## src/rtl/dual_deque_core.sv

```systemverilog
// Two independent WIDTH x DEPTH deques behind one command port; results and err are registered (latency 1).
// Never back-pressures: illegal commands are dropped with a one-cycle err pulse and leave both deques untouched.
module dual_deque_core #(
  parameter int WIDTH = 8,
  parameter int DEPTH = 16,
  localparam int AW = $clog2(DEPTH)
) (
  input  logic             clk,
  input  logic             rst,
  input  logic             cmd_valid,
  input  logic             cmd_sel,
  input  logic [2:0]       cmd_op,
  input  logic [WIDTH-1:0] cmd_data,
  output logic             out_valid,
  output logic [WIDTH-1:0] out_data,
  output logic             err,
  output logic [AW:0]      count_a,
  output logic [AW:0]      count_b,
  output logic             empty_a,
  output logic             full_a,
  output logic             empty_b,
  output logic             full_b
);

  localparam logic [2:0] OP_NOP        = 3'd0;
  localparam logic [2:0] OP_PUSH_FRONT = 3'd1;
  localparam logic [2:0] OP_PUSH_BACK  = 3'd2;
  localparam logic [2:0] OP_POP_FRONT  = 3'd3;
  localparam logic [2:0] OP_POP_BACK   = 3'd4;
  localparam logic [2:0] OP_PEEK_FRONT = 3'd5;
  localparam logic [2:0] OP_XFER       = 3'd6;
  localparam logic [2:0] OP_CLEAR      = 3'd7;

  localparam logic [AW:0]   FULL_CNT = (AW + 1)'(DEPTH);
  localparam logic [AW:0]   CNT_ONE  = (AW + 1)'(1);
  localparam logic [AW-1:0] PTR_ONE  = AW'(1);

  // Index 0 is deque A, index 1 is deque B.
  logic [WIDTH-1:0] mem   [2][DEPTH];
  logic [AW-1:0]    front [2];
  logic [AW-1:0]    back  [2];
  logic [AW:0]      cnt   [2];

  logic             src;
  logic             dst;
  logic             src_empty;
  logic             src_full;
  logic             dst_full;
  logic             legal;
  logic             has_result;
  logic             active;
  logic             commit;
  logic [AW-1:0]    front_m1;
  logic [AW-1:0]    back_m1;
  logic [WIDTH-1:0] rd_word;

  assign src = cmd_sel;
  assign dst = ~cmd_sel;

  always_comb begin
    src_empty  = (cnt[src] == '0);
    src_full   = (cnt[src] == FULL_CNT);
    dst_full   = (cnt[dst] == FULL_CNT);
    front_m1   = front[src] - PTR_ONE;
    back_m1    = back[src] - PTR_ONE;
    legal      = 1'b1;
    has_result = 1'b0;
    rd_word    = mem[src][front[src]];
    case (cmd_op)
      OP_PUSH_FRONT, OP_PUSH_BACK: legal = !src_full;
      OP_POP_FRONT, OP_PEEK_FRONT: begin
        legal      = !src_empty;
        has_result = 1'b1;
      end
      OP_POP_BACK: begin
        legal      = !src_empty;
        has_result = 1'b1;
        rd_word    = mem[src][back_m1];
      end
      OP_XFER: begin
        legal      = !src_empty && !dst_full;
        has_result = 1'b1;
      end
      default: legal = 1'b1;
    endcase
    // Reset takes priority: a command in a reset cycle is neither executed nor flagged.
    active = cmd_valid && !rst;
    commit = active && legal;
  end

  always_ff @(posedge clk) begin
    if (rst) begin
      for (int i = 0; i < 2; i++) begin
        front[i] <= '0;
        back[i]  <= '0;
        cnt[i]   <= '0;
      end
      out_valid <= 1'b0;
      out_data  <= '0;
      err       <= 1'b0;
    end else begin
      out_valid <= commit && has_result;
      err       <= active && !legal;
      if (commit && has_result) begin
        out_data <= rd_word;
      end
      if (commit) begin
        case (cmd_op)
          OP_PUSH_FRONT: begin
            front[src] <= front_m1;
            cnt[src]   <= cnt[src] + CNT_ONE;
          end
          OP_PUSH_BACK: begin
            back[src] <= back[src] + PTR_ONE;
            cnt[src]  <= cnt[src] + CNT_ONE;
          end
          OP_POP_FRONT: begin
            front[src] <= front[src] + PTR_ONE;
            cnt[src]   <= cnt[src] - CNT_ONE;
          end
          OP_POP_BACK: begin
            back[src] <= back_m1;
            cnt[src]  <= cnt[src] - CNT_ONE;
          end
          OP_XFER: begin
            front[src] <= front[src] + PTR_ONE;
            cnt[src]   <= cnt[src] - CNT_ONE;
            back[dst]  <= back[dst] + PTR_ONE;
            cnt[dst]   <= cnt[dst] + CNT_ONE;
          end
          OP_CLEAR: begin
            front[src] <= '0;
            back[src]  <= '0;
            cnt[src]   <= '0;
          end
          default: ;
        endcase
      end
    end
  end

  // Storage carries no reset; pointers alone define which words are live.
  always_ff @(posedge clk) begin
    if (commit) begin
      case (cmd_op)
        OP_PUSH_FRONT: mem[src][front_m1]   <= cmd_data;
        OP_PUSH_BACK:  mem[src][back[src]]  <= cmd_data;
        OP_XFER:       mem[dst][back[dst]]  <= rd_word;
        default: ;
      endcase
    end
  end

  assign count_a = cnt[0];
  assign count_b = cnt[1];
  assign empty_a = (cnt[0] == '0);
  assign full_a  = (cnt[0] == FULL_CNT);
  assign empty_b = (cnt[1] == '0);
  assign full_b  = (cnt[1] == FULL_CNT);

  a_excl: assert property (@(posedge clk) !(out_valid && err));
  a_cnt:  assert property (@(posedge clk) (cnt[0] <= FULL_CNT) && (cnt[1] <= FULL_CNT));

endmodule

```

## config.mk

```make
export PLATFORM = asap7
export DESIGN_NAME = dual_deque_core
export DESIGN_NICKNAME = d
export VERILOG_FILES = /design/src/rtl/dual_deque_core.sv
export SDC_FILE = /design/constraint.sdc
export NUM_CORES = 1
export LEC_CHECK = 0
export BUFFER_PORTS_ARGS = -buffer_cell BUFx3_ASAP7_75t_R
export CORE_UTILIZATION = 60
export CORNER = BC
export CTS_BUF_LIST = BUFx16f_ASAP7_75t_R
export DETAILED_ROUTE_END_ITERATION = 6
export GPL_ROUTABILITY_DRIVEN = 0
export PLACE_DENSITY = 0.79
export SLEW_MARGIN = 20
export SYNTH_ARGS = -nofsm -noshare
export SYNTH_HDL_FRONTEND = slang
export SYNTH_SLANG_ARGS = --single-unit
```

## constraint.sdc

```tcl
# times in ps, capacitances in fF
create_clock -name clk -period 850 [get_ports clk]
set_input_delay 85 -clock clk [delete_from_list [all_inputs] [get_ports clk]]
set_output_delay 85 -clock clk [all_outputs]
set_load 1 [all_outputs]
```

## asap7_excerpts/config.mk

```make
# Excerpt of asap7/config.mk
# A value set with ?= is a default, which the design's own settings replace.
export DONT_USE_CELLS          = *x1p*_ASAP7* *xp*_ASAP7*
export DONT_USE_CELLS          += SDF* ICG*
export IO_PLACER_H             ?= M4
export IO_PLACER_V             ?= M5
export MIN_ROUTING_LAYER       ?= M2
export MIN_CLK_ROUTING_LAYER   ?= M4
export MAX_ROUTING_LAYER       ?= M7
```

## asap7_excerpts/tech.lef

```lef
# Excerpt of asap7/lef/asap7_tech_1x_201209.lef
LAYER M1
  TYPE ROUTING ;
  DIRECTION VERTICAL ;
  PITCH 0.036 ;
  WIDTH 0.018 ;
END M1
LAYER M2
  TYPE ROUTING ;
  DIRECTION HORIZONTAL ;
  WIDTH 0.018 ;
  PITCH 0.045 0.036 ;
END M2
LAYER M3
  TYPE ROUTING ;
  DIRECTION VERTICAL ;
  PITCH 0.036 ;
  WIDTH 0.018 ;
END M3
LAYER M4
  TYPE ROUTING ;
  DIRECTION HORIZONTAL ;
  PITCH 0.048 ;
  WIDTH 0.024 ;
END M4
LAYER M5
  TYPE ROUTING ;
  DIRECTION VERTICAL ;
  PITCH 0.048 ;
  WIDTH 0.024 ;
END M5
LAYER M6
  TYPE ROUTING ;
  DIRECTION HORIZONTAL ;
  PITCH 0.064 ;
  WIDTH 0.032 ;
END M6
LAYER M7
  TYPE ROUTING ;
  DIRECTION VERTICAL ;
  PITCH 0.064 ;
  WIDTH 0.032 ;
  TYPE ROUTING ;
  DIRECTION VERTICAL ;
END M7
# Excerpt of asap7/lef/asap7sc7p5t_28_R_1x_220121a.lef
SITE asap7sc7p5t
  CLASS CORE ;
  SIZE 0.054 BY 0.270 ;
END asap7sc7p5t
```

## asap7_excerpts/setRC.tcl

```tcl
# Excerpt of asap7/setRC.tcl
# Resistance in kohm and capacitance in fF, per um of wire. Final timing uses extracted values instead.
set_layer_rc -layer M2 -resistance 4.62311E-02 -capacitance 1.84542E-01
set_layer_rc -layer M3 -resistance 3.63251E-02 -capacitance 1.53955E-01
set_layer_rc -layer M4 -resistance 2.03083E-02 -capacitance 1.89434E-01
set_layer_rc -layer M5 -resistance 1.93005E-02 -capacitance 1.71593E-01
set_layer_rc -layer M6 -resistance 1.18619E-02 -capacitance 1.76146E-01
set_layer_rc -layer M7 -resistance 1.25311E-02 -capacitance 1.47030E-01
set_wire_rc -signal -resistance 3.23151E-02 -capacitance 1.73323E-01
set_wire_rc -clock -resistance 5.13971E-02 -capacitance 1.44549E-01
```

## asap7_excerpts/cells.lib

```liberty
/* An excerpt, not the whole library; the values are those that the flow read. Cells: for some kinds
   of gate, the type with the most instances after synthesis of run 1. Some cells of the worst setup
   path after synthesis of run 1 are included. Delay tables are given for some arcs of that path,
   cut to the rows and columns near its slews and loads. Of an arc's conditions, only those that set
   its delay on the path are kept. All files have the units and conditions of the first. Everything
   else is left out. */
/* asap7/lib/NLDM/asap7sc7p5t_AO_RVT_FF_nldm_211120.lib.gz */
library (asap7sc7p5t_AO_RVT_FF_nldm_211120) {
  delay_model : table_lookup;
  capacitive_load_unit (1,ff);
  leakage_power_unit : "1pW";
  time_unit : "1ps";
  voltage_unit : "1V";
  input_threshold_pct_fall : 50;
  input_threshold_pct_rise : 50;
  nom_temperature : 0;
  nom_voltage : 0.77;
  output_threshold_pct_fall : 50;
  output_threshold_pct_rise : 50;
  slew_lower_threshold_pct_fall : 10;
  slew_lower_threshold_pct_rise : 10;
  slew_upper_threshold_pct_fall : 90;
  slew_upper_threshold_pct_rise : 90;
  operating_conditions (PVT_0P77V_0C) {
    process : 1;
    temperature : 0;
    voltage : 0.77;
  }
  cell (AO21x1_ASAP7_75t_R) {
    area : 0.08748;
    leakage_power () {
      value : 82.0151;
    }
    pin (Y) {
      direction : output;
      function : "(A1 * A2) + (B)";
    }
    pin (A1) {
      direction : input;
      capacitance : 0.620008;
    }
    pin (A2) {
      direction : input;
      capacitance : 0.634173;
    }
    pin (B) {
      direction : input;
      capacitance : 0.634463;
    }
  }
}
/* asap7/lib/NLDM/asap7sc7p5t_INVBUF_RVT_FF_nldm_220122.lib.gz */
library (asap7sc7p5t_INVBUF_RVT_FF_nldm_211120) {
  lu_table_template (delay_template_7x7_x1) {
    variable_1 : input_net_transition;
    variable_2 : total_output_net_capacitance;
  }
  cell (BUFx6f_ASAP7_75t_R) {
    area : 0.1458;
    pin (Y) {
      direction : output;
      function : "A";
      timing () {
        related_pin : "A";
        timing_sense : positive_unate;
        timing_type : combinational;
        cell_fall (delay_template_7x7_x1) {
          index_1 ("5, 10, 20, 40");
          index_2 ("5.76, 11.52");
          values ( \
            "13.293, 16.0337", \
            "14.9841, 17.745", \
            "18.0847, 20.795", \
            "22.59, 25.426" \
          );
        }
      }
    }
    pin (A) {
      direction : input;
      capacitance : 1.33316;
    }
  }
}
/* asap7/lib/NLDM/asap7sc7p5t_OA_RVT_FF_nldm_211120.lib.gz */
library (asap7sc7p5t_OA_RVT_FF_nldm_211120) {
  lu_table_template (delay_template_7x7_x1) {
    variable_1 : input_net_transition;
    variable_2 : total_output_net_capacitance;
  }
  cell (OA21x2_ASAP7_75t_R) {
    area : 0.10206;
    leakage_power () {
      value : 118.393;
    }
    pin (Y) {
      direction : output;
      function : "(A1 * B) + (A2 * B)";
      timing () {
        related_pin : "B";
        timing_sense : positive_unate;
        timing_type : combinational;
        when : "(A1 * !A2)";
        cell_rise (delay_template_7x7_x1) {
          index_1 ("10, 20");
          index_2 ("1.44, 2.88, 5.76");
          values ( \
            "17.1387, 19.688, 24.067", \
            "18.9316, 21.4773, 25.8598" \
          );
        }
      }
    }
    pin (A1) {
      direction : input;
      capacitance : 0.618357;
    }
    pin (A2) {
      direction : input;
      capacitance : 0.64849;
    }
    pin (B) {
      direction : input;
      capacitance : 0.636321;
    }
  }
}
/* asap7/lib/NLDM/asap7sc7p5t_SIMPLE_RVT_FF_nldm_211120.lib.gz */
library (asap7sc7p5t_SIMPLE_RVT_FF_nldm_250407) {
  lu_table_template (delay_template_7x7) {
    variable_1 : input_net_transition;
    variable_2 : total_output_net_capacitance;
  }
  cell (AND2x2_ASAP7_75t_R) {
    area : 0.08748;
    pin (Y) {
      direction : output;
      function : "(A * B)";
      timing () {
        related_pin : "B";
        timing_sense : positive_unate;
        timing_type : combinational;
        cell_fall (delay_template_7x7) {
          index_1 ("5, 10");
          index_2 ("1.44, 2.88");
          values ( \
            "13.9294, 16.1726", \
            "15.5715, 17.8149" \
          );
        }
      }
    }
    pin (A) {
      direction : input;
      capacitance : 0.565527;
    }
    pin (B) {
      direction : input;
      capacitance : 0.577011;
    }
  }
  cell (NAND2x1_ASAP7_75t_R) {
    area : 0.08748;
    cell_leakage_power : 73.0228;
    leakage_power () {
      value : 73.0228;
    }
    pin (Y) {
      direction : output;
      function : "(!A) + (!B)";
    }
    pin (A) {
      direction : input;
      capacitance : 1.07898;
    }
    pin (B) {
      direction : input;
      capacitance : 1.08055;
    }
  }
  cell (OR4x1_ASAP7_75t_R) {
    area : 0.10206;
    pin (Y) {
      direction : output;
      function : "(A) + (B) + (C) + (D)";
      timing () {
        related_pin : "D";
        timing_sense : positive_unate;
        timing_type : combinational;
        cell_fall (delay_template_7x7) {
          index_1 ("10, 20");
          index_2 ("0.72, 1.44, 2.88");
          values ( \
            "26.2724, 29.148, 33.85", \
            "27.7786, 30.6621, 35.3639" \
          );
        }
      }
    }
    pin (A) {
      direction : input;
      capacitance : 0.65693;
    }
    pin (B) {
      direction : input;
      capacitance : 0.613645;
    }
    pin (C) {
      direction : input;
      capacitance : 0.612334;
    }
    pin (D) {
      direction : input;
      capacitance : 0.630443;
    }
  }
}
/* asap7/lib/NLDM/asap7sc7p5t_SEQ_RVT_FF_nldm_220123.lib */
library (asap7sc7p5t_SEQ_RVT_FF_nldm_220123) {
  cell (DFFHQNx1_ASAP7_75t_R) {
    area : 0.2916;
    leakage_power () {
      value : 150.698;
    }
    pin (QN) {
      direction : output;
      function : "IQN";
    }
    pin (CLK) {
      direction : input;
      capacitance : 0.52201;
    }
    pin (D) {
      direction : input;
      capacitance : 0.62135;
    }
    ff (IQN,IQNN) {
      clocked_on : "CLK";
      next_state : "!D";
    }
  }
}
```

## Cells and area after synthesis of run 1, for the excerpt's cell types

Cells by type:

| cell | count | area (µm²) |
|---|---|---|
| OA21x2 | 324 | 33.067 |
| NAND2x1 | 321 | 28.081 |
| DFFHQNx1 | 292 | 85.147 |
| AO21x1 | 208 | 18.196 |
| AND2x2 | 163 | 14.259 |
| BUFx6f | 26 | 3.791 |
| OR4x1 | 22 | 2.245 |
| types not in the excerpt (38) | 707 | 70.290 |
| total | 2063 | 255.077 |

## Worst setup path after synthesis of run 1, arc by arc

Ideal clock, no wire load.

| start of the path | value |
|---|---|
| kind | input -> register |
| input arrival | 85.0 ps |

Arcs:

| cell | arc | edge in and out | slew at the input (ps) | fanout | load capacitance (fF) | arc delay (ps) | arrival at the output (ps) |
|---|---|---|---|---|---|---|---|
| AND2x2 | B -> Y | fall -> fall | 0.0 | 1 | 0.63 | 11.0 | 96.0 |
| AO21x1 | B -> Y | fall -> fall | 6.2 | 5 | 4.22 | 24.5 | 120.5 |
| AND4x1 | C -> Y | fall -> fall | 24.0 | 4 | 2.95 | 22.7 | 143.2 |
| OR4x1 | D -> Y | fall -> fall | 16.9 | 1 | 1.33 | 29.7 | 172.9 |
| BUFx6f | A -> Y | fall -> fall | 13.5 | 10 | 7.61 | 17.0 | 189.9 |
| NOR2x2 | B -> Y | fall -> rise | 10.0 | 8 | 5.95 | 13.7 | 203.5 |
| XNOR2x2 | B -> Y | rise -> fall | 27.3 | 8 | 5.65 | 35.3 | 238.8 |
| BUFx6f | A -> Y | fall -> fall | 18.9 | 10 | 9.13 | 19.3 | 258.1 |
| AO21x1 | B -> Y | fall -> fall | 11.4 | 1 | 1.33 | 18.3 | 276.4 |
| BUFx6f | A -> Y | fall -> fall | 10.1 | 7 | 7.81 | 16.0 | 292.4 |
| BUFx6f | A -> Y | fall -> fall | 10.1 | 10 | 7.32 | 15.7 | 308.1 |
| NAND2x1 | B -> Y | fall -> rise | 9.6 | 1 | 0.64 | 7.4 | 315.6 |
| OA21x2 | B -> Y | rise -> rise | 12.7 | 1 | 0.62 | 16.2 | 331.7 |

| at the end point | value |
|---|---|
| arrival time | 331.7 ps |
| required time | 834.9 ps |
| slack | 503.2 ps |

==> qor.csv, run 1 <==
stage;metric;value;unit
status;outcome;finished, final reports clean;
logic_synthesis;Yosys cell types;45;
sta;clk_skew;9.91;ps
logic_synthesis;sequential area share after synthesis;33.4;%
layout;Layout Utilization;60.0;%
sta;Slew HR;16.0;%
sta;RSZ-0062 raised after global routing;no;
sta;final max-slew violation count;0;
cts;H-Tree Depth;1;
cts;clock tree buffer depth;3;
cts;register clock-pin slew on the reported worst setup and hold paths;17;ps
cts;Worst-Skew Late Latency;60;ps
cts;# resized after CTS;0;
layout;Inserted Diodes;0;
detailed_routing;DR DRC count;0;
detailed_routing;post-route ant nets;0;
layout;fraction of layout cells with a size suffix above 1;39.5;%
logic_synthesis;Avg Cell Area, Syn;0.124;um2
job;maxcap violations;0;
detailed_routing;initial detailed-routing violation count;560;
layout;Final nets;1954;
detailed_routing;vias;18800;
detailed_routing;first-pass iteration count of the detailed router;4;
sta;Fmax;1.65;GHz
critical_path;top fanout value on the critical path;63;
sta;Slew @ Worst Pin;269;ps
die;DIE HEIGHT;22.6;um
cts;CTS tree;done;
critical_path;WP data arrival;658;ps
detailed_routing;final wirelength;6130;um
die;core area;422;um2
grt;largest net degree at the start of global routing;95;
logic_synthesis;net count after synthesis;2078;
layout;fill count;2192;
grt;Total GRT Usage;14.1;%
logic_synthesis;share of the synthesized area in the top cell type;33.4;%
placed_design;# port buffers;38;
grt;Congestion Overflow GR;0;
grt;number of global-route vias before repair;16300;
critical_path;WS Path Type;in2reg;
die;Top Ports;39;
logic_synthesis;ys async rst share;0;%
cts;Num CTS Buffers;16;
critical_path;Startpoint Class;primary input;
logic_synthesis;Synth area leader;DFFHQNx1;
sta;final hold slack;43.5;ps
cts;clock sinks;292;
layout;area grow syn2layout;-0.629;%
critical_path;Worst EP required;901;ps
grt;first-pass GRT wire length;9170;um
logic_synthesis;area of the mapped netlist;255;um2
sta;Hold Fails Final Rpt;0;
pwr;peak supply drop;2.82;mV
die;Starting Density;60.4;%
die;die width;22.6;um
die;num rows;76;
sta;fin crit period;607;ps
hold_path;HP Class;reg2reg;
pwr;static leakage;0.182;uW
placed_design;Placed Cells;2073;
logic_synthesis;Synth Flop Type;DFFHQNx1;
detailed_routing;Via-to-Cell Ratio;8.94;
sta;setup_tns;0;ps
critical_path;Crit. End Element;flip-flop;
cts;Post-CTS Setup Bufs;0;
cts;post-cts hold buffer count;0;
detailed_routing;routed len/inst;2.92;um
logic_synthesis;Seq cells post-synth;292;
cts;CTS root buf;BUFx16f;
logic_synthesis;warnings from Yosys;1;
logic_synthesis;Area contributors post-synth;DFFHQNx1 (33%), OA21x2 (13%), NAND2x1 (11%), AO21x1 (7.1%), AND2x2 (5.6%);
layout;Non-Filler Instances;2100;
die;die area;512;um2
pwr;power per standard cell area;5390;mW/mm2
placed_design;HPWL after detailed placement;4220;um
logic_synthesis;Synth Instances;2063;
sta;Final period util;71.4;%
sta;# setup viols final;0;
## registers in the layout, summed over array words and instances (netlist names)
register	count
mem	256
cnt	10
back	8
out_valid	1
front	8
err	1
out_data	8
## stage by stage
step	cell area (um2)	setup slack, ps	total power [uW]
2_1_floorplan	255	503	956
3_3_place_gp	246	228	990
3_5_place_dp	247	229	994
4_1_cts	253	291	1360
5_1_grt	253	254	1390
6_report	253	243	1370
## layout make-up
cell class | instances | area [um2] | share of cell area [%]
multi-input combinational | 1521 | 150 | 59.1
sequential | 292 | 85.1 | 33.6
timing repair buffer | 49 | 4.84 | 1.91
tap | 152 | 4.43 | 1.75
inverter | 59 | 2.61 | 1.03
clock buffer | 18 | 5.77 | 2.28
clock inverter | 9 | 0.816 | 0.322
## cell usage after synthesis (all sizes together), types with 18 or more instances
cell type,count
NAND2,324
AO21,209
AOI21,36
OA21,324
OR4,22
OAI21,43
INV,59
OR2,69
AND3,30
OR3,76
OA211,83
AND2,164
BUF,191
DFFHQN,292
XNOR2,18
NOR2,22
## power breakdown
part	switching, uW	internal [uW]
clock network	186	198
registers	33.7	594
logic	171	184
total	390	976
## logic make-up after synthesis
group,Yosys count,synth area share (%)
buf+inv,250,7.87
flops,292,33.4
simple gates,735,25.8
compound gates,766,31.7
xor+xnor,20,1.27
## path summary, 6_finish.rpt
path | start | to | slack, ps | cells after the start
setup / recovery | cmd_sel | mem[1][9] | 243 | 10
hold / removal | out_data[6] | out_data[6] | 43 | 2
setup reg to reg | front[0][1] | mem[1][40] | 339 | 9
hold reg to reg | out_data[6] | out_data[6] | 43 | 2
## routing by layer
| layer | GRT usage, % | up-vias | wire length (um) |
|---|---|---|---|
| M7 | 0 | - | 0 |
| M6 | 0 | 0 | 6 |
| M5 | 4.29 | 4 | 281 |
| M4 | 4.43 | 187 | 842 |
| M3 | 28.4 | 1557 | 2920 |
| M2 | 31.9 | 10100 | 2090 |
| M1 | - | 6886 | - |
## worst max-delay path: stages
cell,delay (ps)
BUFx3,35
BUFx3,49
OA21x2,69
NAND2x1,105
OAI21x1,11
AO221x1,25
OA211x2,26
OR3x1,24
AO21x1,83
OA21x2,41
## cells in the final DEF, fill, tap and decap left out, drive strengths merged, types with 18 or more instances in the layout
cell type and n:
OA21 324, NAND2 324, DFFHQN 292, AO21 209
AND2 164, OA211 83, OR3 76, OR2 69
INV 67, BUF 67, OAI21 43, AOI21 36
AND3 30, OR4 22, NOR2 22, XNOR2 18
Note: power is estimated with default switching activity, not from simulation.
==> run 2: changes to the inputs <==
--- a/config.mk
+++ b/config.mk
@@ -5,6 +5,7 @@
 export SDC_FILE = /design/constraint.sdc
 export NUM_CORES = 1
 export LEC_CHECK = 0
+export ABC_AREA = 1
 export BUFFER_PORTS_ARGS = -buffer_cell BUFx3_ASAP7_75t_R
 export CORE_UTILIZATION = 60
 export CORNER = BC
==> constraint.sdc (replaced) <==
# times in ps, capacitances in fF
create_clock -name clk -period 565 [get_ports clk]
set_input_delay 56.5 -clock clk [delete_from_list [all_inputs] [get_ports clk]]
set_output_delay 56.5 -clock clk [all_outputs]
set_load 1 [all_outputs]
==> qor.csv, run 2 <==
stage;metric;value;unit;change
status;outcome;finished, final reports clean;;
critical_path;CP Cell Sequence;BUFx5 -> INVx2 -> NAND2x1 -> NAND2x1 -> NAND2x1 -> NOR2x2 -> NAND2x1 -> OAI21x1 -> AOI21x1 -> NAND2x2 -> XOR2x2 -> INVx3 -> AOI21x1 -> NAND2x1 -> OAI21x1;;
logic_synthesis;net count after synthesis;2456;;+18%
detailed_routing;first-pass iteration count of the detailed router;4;;unchanged
logic_synthesis;share of the synthesized area in the top cell type;30.2;%;-3.2 points
die;die width;23.7;um;+4.7%
die;Top Ports;39;;unchanged
die;num rows;79;;+3.9%
logic_synthesis;Synth Instances;2441;;+18%
sta;final max-slew violation count;0;;unchanged
die;Starting Density;61.2;%;+0.75 points
placed_design;HPWL after detailed placement;4600;um;+9.2%
pwr;peak supply drop;4.88;mV;+73%
cts;Post-CTS Setup Bufs;0;;unchanged
cts;CTS root buf;BUFx16f;;
logic_synthesis;Synth area leader;DFFHQNx1;;
layout;most frequent cells in the layout;NAND2x1 (587), NOR2x1 (345), DFFHQNx1 (292);;
hold_path;HP Class;in2reg;;
critical_path;top fanout value on the critical path;42;;-33%
critical_path;Crit. End Element;flip-flop;;
layout;max reg flops;256;;unchanged
detailed_routing;M3 wire len;3210;um;+10%
cts;post-cts hold buffer count;0;;unchanged
layout;area grow syn2layout;3.19;%;
logic_synthesis;Avg Cell Area, Syn;0.115;um2;-6.6%
critical_path;Startpoint Class;primary input;;
logic_synthesis;area of the mapped netlist;282;um2;+10%
grt;number of global-route vias before repair;17900;;+9.5%
detailed_routing;Via-to-Cell Ratio;7.70;;-14%
cts;clock sinks;292;;unchanged
die;core area;461;um2;+9.1%
sta;final hold slack;26.3;ps;-17.2 ps
logic_synthesis;leading post-synthesis cells by instance count;NAND2x1 (587), NOR2x1 (345), DFFHQNx1 (292);;
critical_path;Crit-path slowest cell;AOI21x1;;
critical_path;Worst path max stage delay;81;ps;-24 ps
layout;fraction of layout cells with a size suffix above 1;11.1;%;-28 points
sta;fin crit period;458;ps;
detailed_routing;DRT M2 WL;2310;um;+11%
sta;clk_skew;7.73;ps;-2.18 ps
logic_synthesis;sequential area share after synthesis;30.2;%;-3.2 points
placed_design;cell area after placement;283;um2;+15%
sta;RSZ-0062 raised after global routing;no;;
grt;Total GRT Usage;13.5;%;-0.58 points
layout;post-route cell area;291;um2;+15%
logic_synthesis;ys async rst share;0;%;unchanged
detailed_routing;post-route ant nets;0;;unchanged
cts;CTS tree;done;;
detailed_routing;DR DRC count;0;;unchanged
sta;setup_tns;0;ps;unchanged
sta;Hold Fails Final Rpt;0;;unchanged
layout;commonest non-fill, non-tap cell in the layout;NAND2x1;;
logic_synthesis;Synth Flop Type;DFFHQNx1;;
critical_path;WS Path Type;in2reg;;
logic_synthesis;Seq cells post-synth;292;;unchanged
critical_path;WP data arrival;499;ps;-159 ps
logic_synthesis;Yosys cell types;34;;-24%
logic_synthesis;count leader, synth;NAND2x1;;
pwr;static leakage;0.196;uW;+7.8%
layout;Final nets;2436;;+25%
detailed_routing;routed len/inst;2.46;um;-16%
job;maxcap violations;0;;unchanged
layout;Inserted Diodes;0;;unchanged
detailed_routing;final wirelength;6370;um;+3.8%
grt;first-pass GRT wire length;9710;um;+5.9%
cts;register clock-pin slew on the reported worst setup and hold paths;14;ps;-3 ps
sta;# setup viols final;0;;unchanged
sta;Slew HR;42.2;%;+26 points
sta;Final period util;81.0;%;
grt;Congestion Overflow GR;0;;unchanged
cts;Worst-Skew Late Latency;59;ps;about the same
cts;Num CTS Buffers;17;;+1
critical_path;Worst EP required;606;ps;-295 ps
cts;clock tree buffer depth;3;;unchanged
detailed_routing;vias;19900;;+6.3%
cts;H-Tree Depth;1;;unchanged
placed_design;# port buffers;38;;unchanged
detailed_routing;Detail Route M4 WL;704;um;-16%
critical_path;most frequent CP cell;NAND2x1;;
detailed_routing;initial detailed-routing violation count;437;;-22%
sta;Slew @ Worst Pin;185;ps;-84.1 ps
die;die area;560;um2;+9.5%
pwr;power per standard cell area;6570;mW/mm2;+22%
sta;Fmax;2.18;GHz;
logic_synthesis;warnings from Yosys;1;;unchanged
grt;largest net degree at the start of global routing;119;;+25%
layout;Largest regs;mem (256), cnt (10);;
logic_synthesis;Area contributors post-synth;DFFHQNx1 (30%), NAND2x1 (18%), NOR2x1 (11%), AOI21x1 (7.7%), AOI22x1 (6.5%);;
layout;Most flops, register;mem;;
die;DIE HEIGHT;23.7;um;+4.7%
cts;# resized after CTS;0;;unchanged
[run 2: cell count changes after synthesis, sizes merged, moves of 24 or more]
cell | previous run | this run
NAND3 | 2 | 26
AOI22 | 3 | 125
OAI21 | 43 | 150
INV | 59 | 292
BUF | 191 | 123
OA21 | 324 | 10
OR3 | 76 | 1
OA211 | 83 | 0
NOR2 | 22 | 354
AND2 | 164 | 112
OR2 | 69 | 7
NAND2 | 324 | 588
AO21 | 209 | 120
AOI21 | 36 | 185
[run 2: stage by stage]
stage / std cells / worst slack, ps / utilization (%) / total power [uW]
6_report: 2589 / 107 / 63.1 / 1910
5_1_grt: 2589 / 101 / 63.1 / 1950
4_1_cts: 2587 / 126 / 63.0 / 1910
3_5_place_dp: 2558 / 65.6 / 61.5 / 1350
3_3_place_gp: 2558 / 75.1 / 61.5 / 1340
2_1_floorplan: 2441 / 218 / - / 1290
[run 2: worst paths after layout]
path | startpoint | to | slack (ps) | cells after the start
setup / recovery | cmd_sel | mem[1][93] | 107 | 15
hold reg to reg | front[1][0] | front[1][0] | 35 | 1
setup reg to reg | cnt[0][0] | mem[1][93] | 116 | 13
hold / removal | cmd_valid | err | 26 | 3
[run 2: power by group]
part	internal, uW	switching (uW)	total, uW	leakage [uW]
clock	299	288	586	0.00630
sequential	861	30.7	892	0.0451
combinational	154	279	434	0.145
[run 2: cells by family after synthesis]
kind of cell	count (synthesis)	synth area share [%]
buf+inv	415	8.27
xor+xnor	14	0.797
compound gates	597	24.8
simple gates	1123	35.9
flops	292	30.2
[run 2: per-layer routing]
metal	share of wire [%]	vias up	global-route usage [%]
M7	0	-	0
M6	0	0	0
M5	2.2	0	2.08
M4	11	124	2.76
M3	50	1299	28.8
M2	36	10800	31.8
M1	-	7679	-
[run 2: layout make-up]
type	count	area (um2)
Clock buffer	18	5.77
Clock inverter	11	0.919
Fill cell	2428	170
Inverter	292	12.9
Multi-Input combinational cell	1734	173
Sequential cell	292	85.1
Tap cell	158	4.61
Timing Repair Buffer	84	8.08
[run 2: critical path: cells and delay by family]
kind	cells	cell delay (ps)
buffers and inverters	3	115
and+or+nand+nor	7	117
xor gates and xnor gates	1	56
AOI/OAI and AO/OA	4	117
==> run 3: changes to the inputs <==
--- a/config.mk
+++ b/config.mk
@@ -7,7 +7,7 @@
 export LEC_CHECK = 0
 export ABC_AREA = 1
 export BUFFER_PORTS_ARGS = -buffer_cell BUFx3_ASAP7_75t_R
-export CORE_UTILIZATION = 60
+export CORE_UTILIZATION = 57
 export CORNER = BC
 export CTS_BUF_LIST = BUFx16f_ASAP7_75t_R
 export DETAILED_ROUTE_END_ITERATION = 6
==> constraint.sdc (replaced) <==
# times in ps, capacitances in fF
create_clock -name clk -period 380 [get_ports clk]
set_input_delay 38 -clock clk [delete_from_list [all_inputs] [get_ports clk]]
set_output_delay 38 -clock clk [all_outputs]
set_load 1 [all_outputs]
==> qor.csv, run 3 (same netlist as run 2, synthesis figures left out) <==
stage;metric;value;unit;change
placed_design;Post-Place Setup Slack;0.941;ps;-64.6 ps
critical_path;WS Path Type;reg2reg;;
detailed_routing;DRT M2 WL;2310;um;+0.13%
cts;H-Tree Depth;1;;unchanged
placed_design;HPWL after detailed placement;4890;um;+6.1%
grt;Total GRT Usage;13.1;%;-0.44 points
critical_path;WP data arrival;414;ps;-85 ps
critical_path;RR Startpoint;cnt[1][0];;
die;num rows;82;;+3.8%
critical_path;flop2flop setup slack;13;ps;-104 ps
detailed_routing;final wirelength;6410;um;+0.68%
cts;clock sinks;292;;unchanged
sta;clk_skew;8.48;ps;+0.750 ps
layout;commonest non-fill, non-tap cell in the layout;NAND2x1;;
detailed_routing;Via-to-Cell Ratio;7.62;;-1.1%
sta;Fmax;2.72;GHz;
layout;Most flops, register;mem;;
critical_path;capture point of the worst reg-to-reg path;mem[1][46];;
cts;register clock-pin slew on the reported worst setup and hold paths;19;ps;+5 ps
layout;Inserted Diodes;0;;unchanged
detailed_routing;first-pass iteration count of the detailed router;5;;+1
critical_path;crit path launch;cnt[1][0];;
critical_path;top fanout value on the critical path;9;;-79%
die;core area;491;um2;+6.7%
detailed_routing;post-route ant nets;0;;unchanged
layout;most frequent cells in the layout;NAND2x1 (587), NOR2x1 (345), DFFHQNx1 (292);;
layout;area grow syn2layout;6.08;%;
job;maxcap violations;0;;unchanged
grt;number of global-route vias before repair;18300;;+2.4%
placed_design;Placed Cells;2627;;+2.7%
detailed_routing;DR DRC count;0;;unchanged
die;Top Ports;39;;unchanged
sta;worst setup slack after layout;12.7;ps;-94.6 ps
layout;Largest regs;mem (256), cnt (10);;
sta;RSZ-0062 raised after global routing;no;;
critical_path;Crit. End Element;flip-flop;;
placed_design;# port buffers;38;;unchanged
pwr;power per standard cell area;9800;mW/mm2;+49%
layout;Final nets;2498;;+2.5%
grt;Congestion Overflow GR;0;;unchanged
sta;# setup viols final;0;;unchanged
grt;first-pass GRT wire length;9860;um;+1.5%
layout;Non-Filler Instances;2658;;+2.7%
grt;largest net degree at the start of global routing;79;;-34%
layout;post-route cell area;299;um2;+2.8%
cts;Num CTS Buffers;17;;unchanged
placed_design;cell area after placement;291;um2;+2.7%
die;die width;24.2;um;+2.4%
detailed_routing;initial detailed-routing violation count;367;;-16%
status;outcome;finished, final reports clean;;
cts;Worst-Skew Late Latency;61;ps;about the same
cts;clock tree buffer depth;3;;unchanged
sta;Slew @ Worst Pin;215;ps;+29.7 ps
sta;setup_tns;0;ps;unchanged
sta;Final period util;96.7;%;
layout;max reg flops;256;;unchanged
cts;CTS root buf;BUFx16f;;
critical_path;path depth of the worst reg2reg path;15;;+2
cts;Post-CTS Setup Bufs;0;;unchanged
sta;Slew HR;32.9;%;-9.3 points
critical_path;CP Capture Point;mem[1][46];;
hold_path;HP Class;in2reg;;
detailed_routing;routed len/inst;2.41;um;-1.9%
critical_path;Startpoint Class;flip-flop;;
sta;fin crit period;367;ps;
cts;CTS tree;done;;
sta;final max-slew violation count;0;;unchanged
pwr;static leakage;0.206;uW;+4.6%
layout;fraction of layout cells with a size suffix above 1;13.5;%;+2.4 points
critical_path;Worst EP required;426;ps;-180 ps
die;DIE HEIGHT;24.2;um;+2.4%
sta;Hold Fails Final Rpt;0;;unchanged
pwr;peak supply drop;5.62;mV;+15%
die;die area;587;um2;+4.8%
detailed_routing;M3 wire len;3230;um;+0.53%
detailed_routing;vias;20300;;+1.6%
die;Starting Density;57.4;%;-3.8 points
detailed_routing;Detail Route M4 WL;742;um;+5.4%
[run 3: critical path, cell delays in order (launching register included)]
cell	delay, ps
DFFHQNx1	50
INVx1	27
NAND2x1	20
NAND2x1	10
NOR2x1	13
NAND2x1	9
OAI21x1	10
NOR2x1	11
OAI21x1	16
BUFx3	25
NOR2x1	39
NAND3x1	36
OAI21x1	15
OAI21x1	37
NAND2x1	14
NAND2x1	12
[run 3: layout make-up]
| cell class | count | area [um2] |
|---|---|---|
| Clock inverter | 12 | 2.08 |
| Clock buffer | 18 | 5.77 |
| Multi-Input combinational cell | 1734 | 173 |
| Tap cell | 164 | 4.78 |
| Inverter | 292 | 12.9 |
| Timing Repair Buffer | 146 | 14.9 |
| Fill cell | 2569 | 192 |
| Sequential cell | 292 | 85.1 |
[run 3: repair_timing]
item / CTS / global route
gates resized for setup: 0 / 0
hold buffers: 1 / 0
endpoints found under the hold margin: 2 / 0
[run 3: stage by stage]
stage	hold WS, ps	utilization [%]	power, uW
floorplan	33.4	-	1920
global placement	34.6	59.2	2040
detailed placement	35.0	59.2	2040
CTS	5.57	60.8	2930
global route	4.78	60.8	2990
finish	6.94	60.8	2930
[run 3: routing by layer]
metal	GRT usage, %	vias up	part of all wire (%)
M1	-	7804	-
M2	30.9	11100	36
M3	27.6	1297	50
M4	3.23	99	12
M5	1.67	0	2.0
M6	0	0	0
M7	0	-	0
[run 3: report_power, final]
group          internal (uW)  leakage [uW]  total [uW]  switching (uW)
registers               1280        0.0451        1320            45.4
logic                    255         0.154         687             432
clock network            458       0.00685         917             459
total                   1990         0.206        2930             936
[run 3: how the worst min path moves through the flow]
stage | startpoint | to | cells after the start
2_1_floorplan | front[1][0] | front[1][0] | 1
3_3_place_gp | front[1][0] | front[1][0] | 1
3_5_place_dp | mem[1][92] | mem[1][92] | 1
4_1_cts | cmd_valid | err | 3
5_1_grt | cmd_valid | err | 3
6_report | cmd_valid | err | 3
